## config.mk

```make
export PLATFORM = asap7
export DESIGN_NAME = mem_arbiter
export DESIGN_NICKNAME = d
export VERILOG_FILES = /design/src/rtl/mem_arbiter.sv
export SDC_FILE = /design/constraint.sdc
export NUM_CORES = 1
export LEC_CHECK = 0
export BUFFER_PORTS_ARGS = -buffer_cell BUFx2_ASAP7_75t_R
export CAP_MARGIN = 0
export CORE_MARGIN = 1
export CORE_UTILIZATION = 28
export CORNER = TC
export DETAILED_ROUTE_END_ITERATION = 10
export PLACE_DENSITY = 0.83
export SLEW_MARGIN = 20
export SYNTH_ARGS = -nofsm -noshare
export SYNTH_HDL_FRONTEND = slang
export SYNTH_SLANG_ARGS = --single-unit
```

## constraint.sdc

```tcl
# times in ps, capacitances in fF
create_clock -name clk -period 221 [get_ports clk]
set_input_delay 33.15 -clock clk [delete_from_list [all_inputs] [get_ports clk]]
set_output_delay 33.15 -clock clk [all_outputs]
set_load 5 [all_outputs]
```

## src/rtl/mem_arbiter.sv

```systemverilog
// Two-port (instruction/data) to one-port memory arbiter with a registered grant.
// Define MEM_ARBITER_ROUND_ROBIN_EN for round-robin tie-breaking; otherwise D wins ties.
module mem_arbiter #(
    parameter int ADDR_WIDTH = 16,
    parameter int DATA_WIDTH = 16,
    parameter int BE_WIDTH   = 2
) (
    input  logic                  clk,
    input  logic                  reset,
    input  logic                  i_read,
    input  logic                  i_write,
    input  logic [ADDR_WIDTH-1:0] i_address,
    input  logic [DATA_WIDTH-1:0] i_wdata,
    input  logic [BE_WIDTH-1:0]   i_byte_enable,
    output logic                  i_resp,
    output logic [DATA_WIDTH-1:0] i_rdata,
    input  logic                  d_read,
    input  logic                  d_write,
    input  logic [ADDR_WIDTH-1:0] d_address,
    input  logic [DATA_WIDTH-1:0] d_wdata,
    input  logic [BE_WIDTH-1:0]   d_byte_enable,
    output logic                  d_resp,
    output logic [DATA_WIDTH-1:0] d_rdata,
    output logic                  mem_read,
    output logic                  mem_write,
    output logic [ADDR_WIDTH-1:0] mem_address,
    output logic [DATA_WIDTH-1:0] mem_wdata,
    output logic [BE_WIDTH-1:0]   mem_byte_enable,
    input  logic                  mem_resp,
    input  logic [DATA_WIDTH-1:0] mem_rdata
);

    typedef enum logic [1:0] {IDLE, I_BUSY, D_BUSY} state_t;

    typedef struct packed {
        logic                  rd;
        logic                  wr;
        logic [ADDR_WIDTH-1:0] addr;
        logic [DATA_WIDTH-1:0] wdata;
        logic [BE_WIDTH-1:0]   be;
    } req_t;

    state_t state, state_nxt;
    req_t   i_req_s, d_req_s, mem_req_s;
    logic   i_req, d_req, tie_to_d;

    // A simultaneous read+write is forwarded as a pure write.
    assign i_req_s = '{rd: i_read & ~i_write, wr: i_write, addr: i_address,
                       wdata: i_wdata, be: i_byte_enable};
    assign d_req_s = '{rd: d_read & ~d_write, wr: d_write, addr: d_address,
                       wdata: d_wdata, be: d_byte_enable};
    assign i_req   = i_read | i_write;
    assign d_req   = d_read | d_write;

`ifdef MEM_ARBITER_ROUND_ROBIN_EN
    logic last_d;

    always_ff @(posedge clk) begin
        if (reset)
            last_d <= 1'b1;
        else if (state == IDLE && state_nxt != IDLE)
            last_d <= (state_nxt == D_BUSY);
    end

    assign tie_to_d = ~last_d;
`else
    assign tie_to_d = 1'b1;
`endif

    always_ff @(posedge clk) begin
        if (reset)
            state <= IDLE;
        else
            state <= state_nxt;
    end

    always_comb begin
        state_nxt = state;
        unique case (state)
            IDLE: begin
                if (d_req && (!i_req || tie_to_d))
                    state_nxt = D_BUSY;
                else if (i_req)
                    state_nxt = I_BUSY;
            end
            I_BUSY, D_BUSY: begin
                if (mem_resp)
                    state_nxt = IDLE;
            end
            default: state_nxt = IDLE;
        endcase
    end

    always_comb begin
        mem_req_s = '0;
        if (state == I_BUSY)
            mem_req_s = i_req_s;
        else if (state == D_BUSY)
            mem_req_s = d_req_s;
    end

    assign mem_read        = mem_req_s.rd;
    assign mem_write       = mem_req_s.wr;
    assign mem_address     = mem_req_s.addr;
    assign mem_wdata       = mem_req_s.wdata;
    assign mem_byte_enable = mem_req_s.be;

    assign i_resp  = mem_resp && (state == I_BUSY);
    assign d_resp  = mem_resp && (state == D_BUSY);
    assign i_rdata = mem_rdata;
    assign d_rdata = mem_rdata;

endmodule

```

[Word-level counts from Yosys, hierarchy flattened]
Index checks and enable logic that the tools add are counted.
Operators by class
  bitwise gates (word level): 6
  multiplexer cells: 6
  equality and inequality tests: 4
  reduce and logical (&&, ||, !) cells: 5
Operators by type and width (count)
  2-to-1 mux 36 bit: 2
  2-to-1 mux 2 bit: 3
  case mux 2 bit (2 select lines): 1
  inequality test 3 bit (second input constant): 1
  AND 1 bit: 2
  == test 2 x 1 -> 1 bit (second input constant): 1
  == test 2 bit (second input constant): 1
  logical AND 1 bit: 2
  zero test 2 bit: 1
  inequality test 2 bit (second input constant): 1
  NOT 1 bit: 2
  OR 1 bit: 2
  AND reduction 2 bit: 1
  OR reduction 2 bit: 1
Storage, ports and cells
  flip-flop bits (word level): 2
  output and inout bits: 70

[Logic depth before layout (Yosys ltp)]
Gate-level depths: netlist (run 1).
  depth after elaboration: 4
  gate-level depth with buffers: 4
  mapped depth without buffers: 3

[Least setup slack after synthesis (run 1)]
OpenSTA, ideal clock, no wires.
  kind: reg-to-output
  from: reg state[1]
  to: out mem_address[0]
  path slack: 20.1 ps
  path buffers: 1
  arrival time: 167.7 ps
  stages on the path, launching flop included: 5
  path through: DFFHQNx1 INVx3 AND2x4 BUFx6f AO22x2
On the way
  longest elaborated chain between the ends: 3
Ends and longest elaborated chain
  start, declared: RTL line 43  | state_t state, state_nxt;
  start signal, assigned: RTL line 74  | state <= state_nxt;
  == test 2 bit: RTL line 98  | else if (state == D_BUSY)
  2-to-1 mux 36 bit: RTL line 98
  2-to-1 mux 36 bit *: RTL line 96  | if (state == I_BUSY)
  end, declared: RTL line 26  | output logic [ADDR_WIDTH-1:0] mem_address,
Mark *: on every way between the ends. The rest lies on a longest branch, timed or not.

[Final worst setup path (run 1)]
  from: reg state[1]
  to: out mem_address[10]
The elaborated chain is that of the path after synthesis.

==> results of run 1 <==
## per-stage QoR
stage | total power (uW) | std cells | cell area, sq um
after global routing | 182 | 228 | 21.3
after global placement | 123 | 219 | 17.7
after floorplan | 104 | 93 | 10.4
after detailed placement | 124 | 219 | 17.7
after CTS | 175 | 227 | 21.1
final | 176 | 228 | 21.3
## cell usage after synthesis (all sizes together)
master  number
AND4         1
AND3         2
BUF         38
NAND2        2
OA211        2
DFFHQN       2
INV          5
NOR2         2
AO22        35
AO33         1
OR2          1
AND2         2
## power by group
part	switching [uW]	leakage (uW)	internal (uW)
Clock	5.42	0.000205	13.5
Sequential	1.05	0.000451	11.9
Combinational	62.3	0.0247	82.3
Total	68.7	0.0254	108
## worst min-delay path by stage
stage | from | to | depth (start not counted)
floorplan | reset | state[1] | 2
global placement | reset | state[1] | 3
detailed placement | reset | state[1] | 3
CTS | reset | state[1] | 3
global route | reset | state[1] | 3
finish | reset | state[1] | 3
## repair_timing
action                                  CTS  global route
pin swaps                                 1             0
setup buffers                             4             2
hold buffers                              0             0
endpoints found under the setup margin   36            38
gates resized for setup                 105             2
gates cloned                              1             0
## cells by family after synthesis
kind of cell | count (synthesis) | synth area share, %
buffers and inverters | 43 | 32.6
AO/OA/AOI/OAI | 38 | 52.1
AND/OR/NAND/NOR | 10 | 9.69
flip-flops | 2 | 5.62
## critical path, cell delays in order (launching register included)
cell	delay, ps
DFFHQNx1	64
INVx3	12
AND2x4	27
BUFx12f	23
AO22x1	27
BUFx3	24
## final cells by class
class                      instances  area, sq um  area share [%]
timing repair buffer             125         12.4            58.4
multi-input combinational         49         6.52            30.6
tap                               44         1.28            6.03
sequential                         2        0.583            2.74
inverter                           5        0.262            1.23
clock buffer                       3        0.219            1.03
## layer usage
metal	vias up	part of all wire [%]	track usage, %
M1	501	-	-
M2	613	30	15.8
M3	153	38	13.8
M4	95	17	4.56
M5	6	15	6.49
M6	0	0	0.199
M7	-	0	0
==> results.sh, run 1 <==
export IMPL_track_usage_pct=8.15
export IMPL_grt_max_degree=15
export IMPL_gp_congestion=0.575
export IMPL_postSynthAreaPerCell_sq_um=0.112
export IMPL_ant_nets=0
export IMPL_syn_num_nets=184
export IMPL_rr_startpoint="state[1]"
export IMPL_wirelength_um=439
export IMPL_layout_setup_ws_ps=-23.9
export IMPL_rr_endpoint="state[1]"
export IMPL_period_share_pct=111
export IMPL_max_slew_margin_pct=86.1
export IMPL_via_count=1368
export IMPL_criticalPathCategory="register to primary output"
export IMPL_die_x_um=8.09
export IMPL_wl_m2_um=131
export IMPL_m4_length_um=74
export IMPL_power_density_mw_per_mm2=8290
export IMPL_end_kind="primary output"
export IMPL_grt_pass1_vias=1345
export IMPL_numPortBuffers=112
export IMPL_yosysUniqueCellTypes=17
export IMPL_setup_tns_ps=-712
export IMPL_violations="setup timing"
export IMPL_ff2ff_path_depth=5
export IMPL_pre_cts_ws_ps=4.69
export IMPL_max_slew_worst_pin_slew_ps=44.6
export IMPL_dp_hpwl_um=359
export IMPL_hold_slack_ps=25.9
export IMPL_cts_made_buffers=3
export IMPL_endpoint="mem_address[10]"
export IMPL_first_pass_iters=2
export IMPL_hold_viol_final=0
export IMPL_cts_buffer_depth=2
export IMPL_vdd_drop_max_uv=1830
export IMPL_startpoint="state[1]"
export IMPL_drive_gt1_share_pct=91.3
export IMPL_top_register="state"
export IMPL_synthTopCellsByArea="AO22x2, BUFx2, AO22x1"
export IMPL_cts_root_buf="BUFx2"
export IMPL_grt_pass1_wl_um=687
export IMPL_regToRegSetupSlack_ps=38
export IMPL_std_cell_rows=22
export IMPL_die_area_sq_um=65.4
export IMPL_cp_max_fo=14
export IMPL_max_freq_mhz=4080
export IMPL_reg_top3="state (2)"
export IMPL_syn_area_sq_um=10.4
export IMPL_boundaryPins=161
export IMPL_htree_levels=1
export IMPL_startpoint_type="register"
export IMPL_yosysTopAreaCellShare_pct=42.1
export IMPL_dr_wl_m3_um=166
export IMPL_fin_nets=277
export IMPL_fill_cells=194
export IMPL_drv_cap=0
export IMPL_clk_pin_slew_ps=7
export IMPL_rsz0062_at_grt="true"
export IMPL_largest_register_ffs=2
export IMPL_final_cell_mix="BUFx2, BUFx6f, AO22x2"
export IMPL_clock_sinks=2
export IMPL_vias_per_cell=6.00
export IMPL_drt_iter0_drc=8
export IMPL_antenna_cells=0
export IMPL_hold_class="input pin to register"
export IMPL_layout_commonest_cell="BUFx2"
export IMPL_drc=0
export IMPL_yosys_register_bits=2
export IMPL_initial_core_util_pct=28.9
export IMPL_fp_dieH_um=8.09
export IMPL_drv_slew=0
export IMPL_power_leakage_uw=0.0254
export IMPL_skew_ps=0.829
export IMPL_yosys_warnings=1
export IMPL_cts_tree="built"
export IMPL_yosys_area_top_type="AO22x2"
export IMPL_final_setup_viol_count=37
export IMPL_avgRoutedWirePerCell_um=1.93
export IMPL_synth_cells=93
export IMPL_area_growth_pct=105
export IMPL_finish_utilization_pct=59.3
export IMPL_grt_ovfl_total=0
export IMPL_ys_seq_area_share_pct=5.62
export IMPL_fin_crit_ps=245
export IMPL_critPathArrivalTime_ps=212
export IMPL_status="finished, violations left"
export IMPL_required_ps=188
export IMPL_clock_latency_ps=32
export IMPL_core_area_sq_um=35.9
Power figures use the tool's default switching activity.
==> inputs of run 2 (changes only) <==
--- a/config.mk
+++ b/config.mk
@@ -10,6 +10,7 @@
 export CORE_MARGIN = 1
 export CORE_UTILIZATION = 28
 export CORNER = TC
+export CTS_BUF_LIST = BUFx8_ASAP7_75t_R
 export DETAILED_ROUTE_END_ITERATION = 10
 export PLACE_DENSITY = 0.83
 export SLEW_MARGIN = 20
==> run 2 against run 1 <==
  * The flow still finishes with violations (setup timing)
  * Critical endpoint unchanged
  * Global-route usage up 0.066 points
  * Worst setup slack worse by 6.6 ps
  * Utilization increased by 0.45 points
  * Sequential power hardly changed
  * Worst hold slack got worse by 7.8 ps
  * Clock power grew to 2.8 times the previous value
  * Sequential share of layout area about the same
  * Combinational power barely moved
  * Non-clock buffer count shrank 1
==> results.sh, run 2 (same netlist as run 1, synthesis figures left out) <==
export IMPL_status="finished, violations left"
export IMPL_violations="setup timing"
export IMPL_largest_register_ffs=2
export IMPL_grt_max_degree=15
export IMPL_cts_root_buf="BUFx8"
export IMPL_worst_path_buf_inv=3
export IMPL_cts_made_buffers=3
export IMPL_crit_path_cell_trace="INVx3, AND2x4, BUFx12f, AO22x1, BUFx3"
export IMPL_grt_ovfl_total=0
export IMPL_required_ps=188
export IMPL_final_setup_viol_count=37
export IMPL_initial_core_util_pct=28.9
export IMPL_dp_hpwl_um=359
export IMPL_avgRoutedWirePerCell_um=1.94
export IMPL_boundaryPins=161
export IMPL_fin_crit_ps=251
export IMPL_critPathTopFamily="flip-flops"
export IMPL_fp_dieH_um=8.09
export IMPL_power_leakage_uw=0.0256
export IMPL_area_growth_pct=107
export IMPL_drt_iter0_drc=4
export IMPL_hold_slack_ps=18.1
export IMPL_startpoint_type="register"
export IMPL_track_usage_pct=8.22
export IMPL_cts_tree="built"
export IMPL_final_cell_mix="BUFx2, BUFx6f, AO22x2"
export IMPL_hold_viol_final=0
export IMPL_core_area_sq_um=35.9
export IMPL_grt_pass1_wl_um=689
export IMPL_critPathArrivalTime_ps=218
export IMPL_clock_sinks=2
export IMPL_drc=0
export IMPL_pre_cts_ws_ps=4.69
export IMPL_grt_pass1_vias=1340
export IMPL_std_cell_rows=22
export IMPL_fin_nets=276
export IMPL_htree_levels=1
export IMPL_reg_top3="state (2)"
export IMPL_period_share_pct=114
export IMPL_vdd_drop_max_uv=1910
export IMPL_vias_per_cell=6.00
export IMPL_max_slew_margin_pct=86.3
export IMPL_die_area_sq_um=65.4
export IMPL_layout_commonest_cell="BUFx2"
export IMPL_cp_max_fo=14
export IMPL_first_pass_iters=2
export IMPL_ant_nets=0
export IMPL_final_cell_count_no_fill=227
export IMPL_power_uw=209
export IMPL_drive_gt1_share_pct=91.3
export IMPL_ctsHoldBuffers=0
export IMPL_wirelength_um=441
export IMPL_rsz0062_at_grt="true"
export IMPL_gp_congestion=0.575
export IMPL_die_x_um=8.09
export IMPL_numPortBuffers=112
export IMPL_drv_slew=0
export IMPL_top_register="state"
export IMPL_end_kind="primary output"
export IMPL_clock_latency_ps=40
export IMPL_max_freq_mhz=3980
export IMPL_via_count=1362
export IMPL_antenna_cells=0
export IMPL_clk_pin_slew_ps=8
export IMPL_drv_cap=0
export IMPL_cts_buffer_depth=2
export IMPL_skew_ps=0.281
export IMPL_hold_class="input pin to register"
export IMPL_criticalPathCategory="register to primary output"
export IMPL_cpPeakStageDelay_ps=64
export IMPL_cpMaxStageDelayCell="DFFHQNx1"
export IMPL_layout_setup_ws_ps=-30.5
export IMPL_place_inst=219
export IMPL_max_slew_worst_pin_slew_ps=43.8
export IMPL_power_density_mw_per_mm2=9730
export IMPL_finish_utilization_pct=59.7
-- run 2: cell types whose count changed in the layout (fill, tap and decap cells not counted) --
| cell | delta |
|---|---|
| BUFx2 | -3 |
| BUFx8 | +3 |
| BUFx6f | -1 |
-- run 2: routing by layer --
metal  track usage (%)  wire [um]  share of wire (%)
M6               0.199          0                  0
M3                13.9        167                 38
M4                4.74         73                 17
M2                15.8        132                 30
M5                6.49         66                 15
M7                   0          0                  0
-- run 2: area by class of cell --
type                    instances  area [sq um]
fillers                       189          14.5
repair buffers                124          12.3
multi-input cells              49          6.52
well taps                      44          1.28
flip-flops and latches          2         0.583
clock buffers                   3         0.525
inverters                       5         0.262
-- run 2: final timing paths --
| path | from | endpoint | slack, ps | cells past startpoint |
|---|---|---|---|---|
| max | state[1] | mem_address[10] | -30 | 5 |
| min | reset | state[1] | 18 | 3 |
| max reg2reg | state[1] | state[1] | 40 | 5 |
| min reg2reg | state[0] | state[1] | 86 | 2 |
-- run 2: report_power, final --
part | internal (uW) | switching (uW)
Sequential | 11.9 | 1.02
Combinational | 81.2 | 62.1
Clock | 45.5 | 6.97
Total | 139 | 70.1
-- run 2: stage by stage --
step           setup TNS (ps)  area [sq um]
6_report                 -951          21.4
5_1_grt                 -1165          21.4
4_1_cts                  -928          21.3
3_5_place_dp                0          17.7
3_3_place_gp                0          17.7
2_1_floorplan               0          10.4
-- run 2: tightest hold or removal path: stages --
cell	delay, ps
BUFx2	13
INVx1	7
AND4x1	16
-- run 2: what timing repair did --
action / in CTS / in global routing
pin swaps: 1 / 0
cloned: 1 / 0
setup endpoints to repair: 37 / 38
gates resized for setup: 104 / 2
setup buffers: 4 / 2
==> inputs of run 3 (changes only) <==
--- a/config.mk
+++ b/config.mk
@@ -7,12 +7,14 @@
 export LEC_CHECK = 0
 export BUFFER_PORTS_ARGS = -buffer_cell BUFx2_ASAP7_75t_R
 export CAP_MARGIN = 0
+export CELL_PAD_IN_SITES_DETAIL_PLACEMENT = 0
+export CELL_PAD_IN_SITES_GLOBAL_PLACEMENT = 2
 export CORE_MARGIN = 1
-export CORE_UTILIZATION = 28
+export CORE_UTILIZATION = 11
 export CORNER = TC
 export CTS_BUF_LIST = BUFx8_ASAP7_75t_R
 export DETAILED_ROUTE_END_ITERATION = 10
-export PLACE_DENSITY = 0.83
+export PLACE_DENSITY = 0.81
 export SLEW_MARGIN = 20
 export SYNTH_ARGS = -nofsm -noshare
 export SYNTH_HDL_FRONTEND = slang
==> run 3 against run 2 <==
  * The flow still finishes with violations (setup timing)
  * Final cell count is 12% higher
  * Clock skew is 0.077 ps higher
  * Fmax is 0.66% lower
  * First-iteration DRC count is 25% higher
  * Critical path type unchanged
  * Die area is 110% higher
  * Sequential cell count stayed put
  * Largest cell class unchanged
  * Critical endpoint is now mem_address[12]
==> results.sh, run 3 (same netlist as run 1, synthesis figures left out) <==
export IMPL_status="finished, violations left"
export IMPL_violations="setup timing"
export IMPL_critPathArrivalTime_ps=220
export IMPL_cts_root_buf="BUFx8"
export IMPL_ant_nets=0
export IMPL_core_area_sq_um=91.3
export IMPL_comb_power_share_pct=68.6
export IMPL_largest_register_ffs=2
export IMPL_vdd_drop_max_uv=2420
export IMPL_dr_wl_m3_um=162
export IMPL_layout_setup_ws_ps=-32.1
export IMPL_grt_ovfl_total=0
export IMPL_avgRoutedWirePerCell_um=1.71
export IMPL_power_clock_fraction_pct=25.2
export IMPL_final_cell_mix="BUFx2, AO22x2, BUFx6f"
export IMPL_track_usage_pct=3.59
export IMPL_switching_share_pct=33.5
export IMPL_antenna_cells=0
export IMPL_internal_power_uw=139
export IMPL_clock_latency_ps=40
export IMPL_gp_congestion=0.514
export IMPL_max_freq_mhz=3950
export IMPL_power_leakage_uw=0.0261
export IMPL_fp_dieH_um=11.7
export IMPL_ctsHoldBuffers=0
export IMPL_std_cell_rows=35
export IMPL_setup_tns_ps=-1034
export IMPL_boundaryPins=161
export IMPL_final_setup_viol_count=37
export IMPL_cts_tree="built"
export IMPL_power_uw=210
export IMPL_end_kind="primary output"
export IMPL_area_growth_pct=116
export IMPL_die_x_um=11.7
export IMPL_grt_pass1_vias=1395
export IMPL_max_slew_worst_pin_slew_ps=44.2
export IMPL_drc=0
export IMPL_startpoint_type="register"
export IMPL_m4_length_um=60
export IMPL_clock_sinks=2
export IMPL_power_density_mw_per_mm2=9350
export IMPL_grt_pass1_wl_um=643
export IMPL_htree_levels=1
export IMPL_fin_nets=278
export IMPL_pwr_share_seq_pct=6.2
export IMPL_fill_cells=432
export IMPL_wl_m2_um=135
export IMPL_initial_core_util_pct=11.4
export IMPL_reg_top3="state (2)"
export IMPL_netSwitchingPower_uw=70.1
export IMPL_cts_made_buffers=3
export IMPL_layout_commonest_cell="BUFx2"
export IMPL_criticalPathCategory="register to primary output"
export IMPL_critPathTopFamily="flip-flops"
export IMPL_required_ps=188
export IMPL_drt_iter0_drc=5
export IMPL_via_count=1311
export IMPL_numPortBuffers=112
export IMPL_skew_ps=0.359
export IMPL_dp_hpwl_um=370
export IMPL_drv_slew=0
export IMPL_cp_max_fo=9
export IMPL_drv_cap=0
export IMPL_period_share_pct=115
export IMPL_worst_path_buf_inv=3
export IMPL_hold_class="input pin to register"
export IMPL_grt_max_degree=14
export IMPL_die_area_sq_um=137
export IMPL_cpMaxStageDelayCell="DFFHQNx1"
export IMPL_wirelength_um=436
export IMPL_fin_crit_ps=253
export IMPL_hold_slack_ps=18.2
export IMPL_crit_path_cell_trace="INVx2, AND2x4, BUFx6f, AO22x1, BUFx3"
export IMPL_rsz0062_at_grt="true"
export IMPL_clk_pin_slew_ps=8
export IMPL_hold_viol_final=0
export IMPL_cts_buffer_depth=2
export IMPL_cpPeakStageDelay_ps=62
export IMPL_vias_per_cell=5.14
export IMPL_drive_gt1_share_pct=92.4
export IMPL_top_register="state"
export IMPL_first_pass_iters=4
export IMPL_max_slew_margin_pct=86.2
[run 3: changes by cell type in the layout (fill, tap and decap cells not counted)]
cell and change:
AND2x2 -1, AO22x1 -2, AO22x2 +2, BUFx12f +1
BUFx3 +4, BUFx4f +2, BUFx6f -4
[run 3: worst register-to-register path: stages (launching register included)]
cell and delay (ps):
DFFHQNx1 63, BUFx3 28, BUFx6f 17, BUFx3 17, NAND2x1 11, AND4x1 31
[run 3: path summary, 6_finish.rpt]
kind                endpoint  startpoint  slack (ps)  cells past startpoint
max          mem_address[12]    state[0]         -32                      5
min                 state[1]       reset          18                      3
max reg2reg         state[1]    state[1]          41                      5
min reg2reg         state[1]    state[0]          87                      2
[run 3: final cells by class]
| class | count | area, sq um | area share [%] |
|---|---|---|---|
| clock buffers | 3 | 0.525 | 2.34 |
| inverters | 5 | 0.262 | 1.17 |
| multi-input cells | 48 | 6.46 | 28.8 |
| flip-flops and latches | 2 | 0.583 | 2.60 |
| well taps | 70 | 2.04 | 9.11 |
| repair buffers | 127 | 12.5 | 56.0 |
[run 3: timing repair]
item,in CTS,in global routing
endpoints found under the setup margin,37,38
setup buffers,6,3
pin swaps,7,1
resized for setup,104,3
gates cloned,1,0
[run 3: power by group through the flow]
stage	clock [uW]	combinational, uW	sequential (uW)
after floorplan	0	90.7	13.5
final	52.9	144	12.9
after global routing	55.1	149	12.9
after CTS	53.4	142	12.9
after detailed placement	0	112	13.2
after global placement	0	112	13.2
[run 3: through the flow]
stage,cells,util [%],cell area (sq um),worst slack [ps]
floorplan,93,-,10.4,20.1
global placement,246,20.3,18.5,3.65
detailed placement,246,20.3,18.5,1.82
CTS,254,24.2,22.1,-32.5
global route,255,24.5,22.4,-37.8
finish,255,24.5,22.4,-32.1
[run 3: layer usage]
| metal | up-vias | track usage, % | share of wire (%) |
|---|---|---|---|
| M1 | 502 | - | - |
| M6 | 0 | 0.279 | 0.46 |
| M3 | 124 | 6.32 | 37 |
| M2 | 563 | 6.45 | 31 |
| M7 | - | 0 | 0 |
| M4 | 104 | 2.00 | 14 |
| M5 | 18 | 2.95 | 17 |
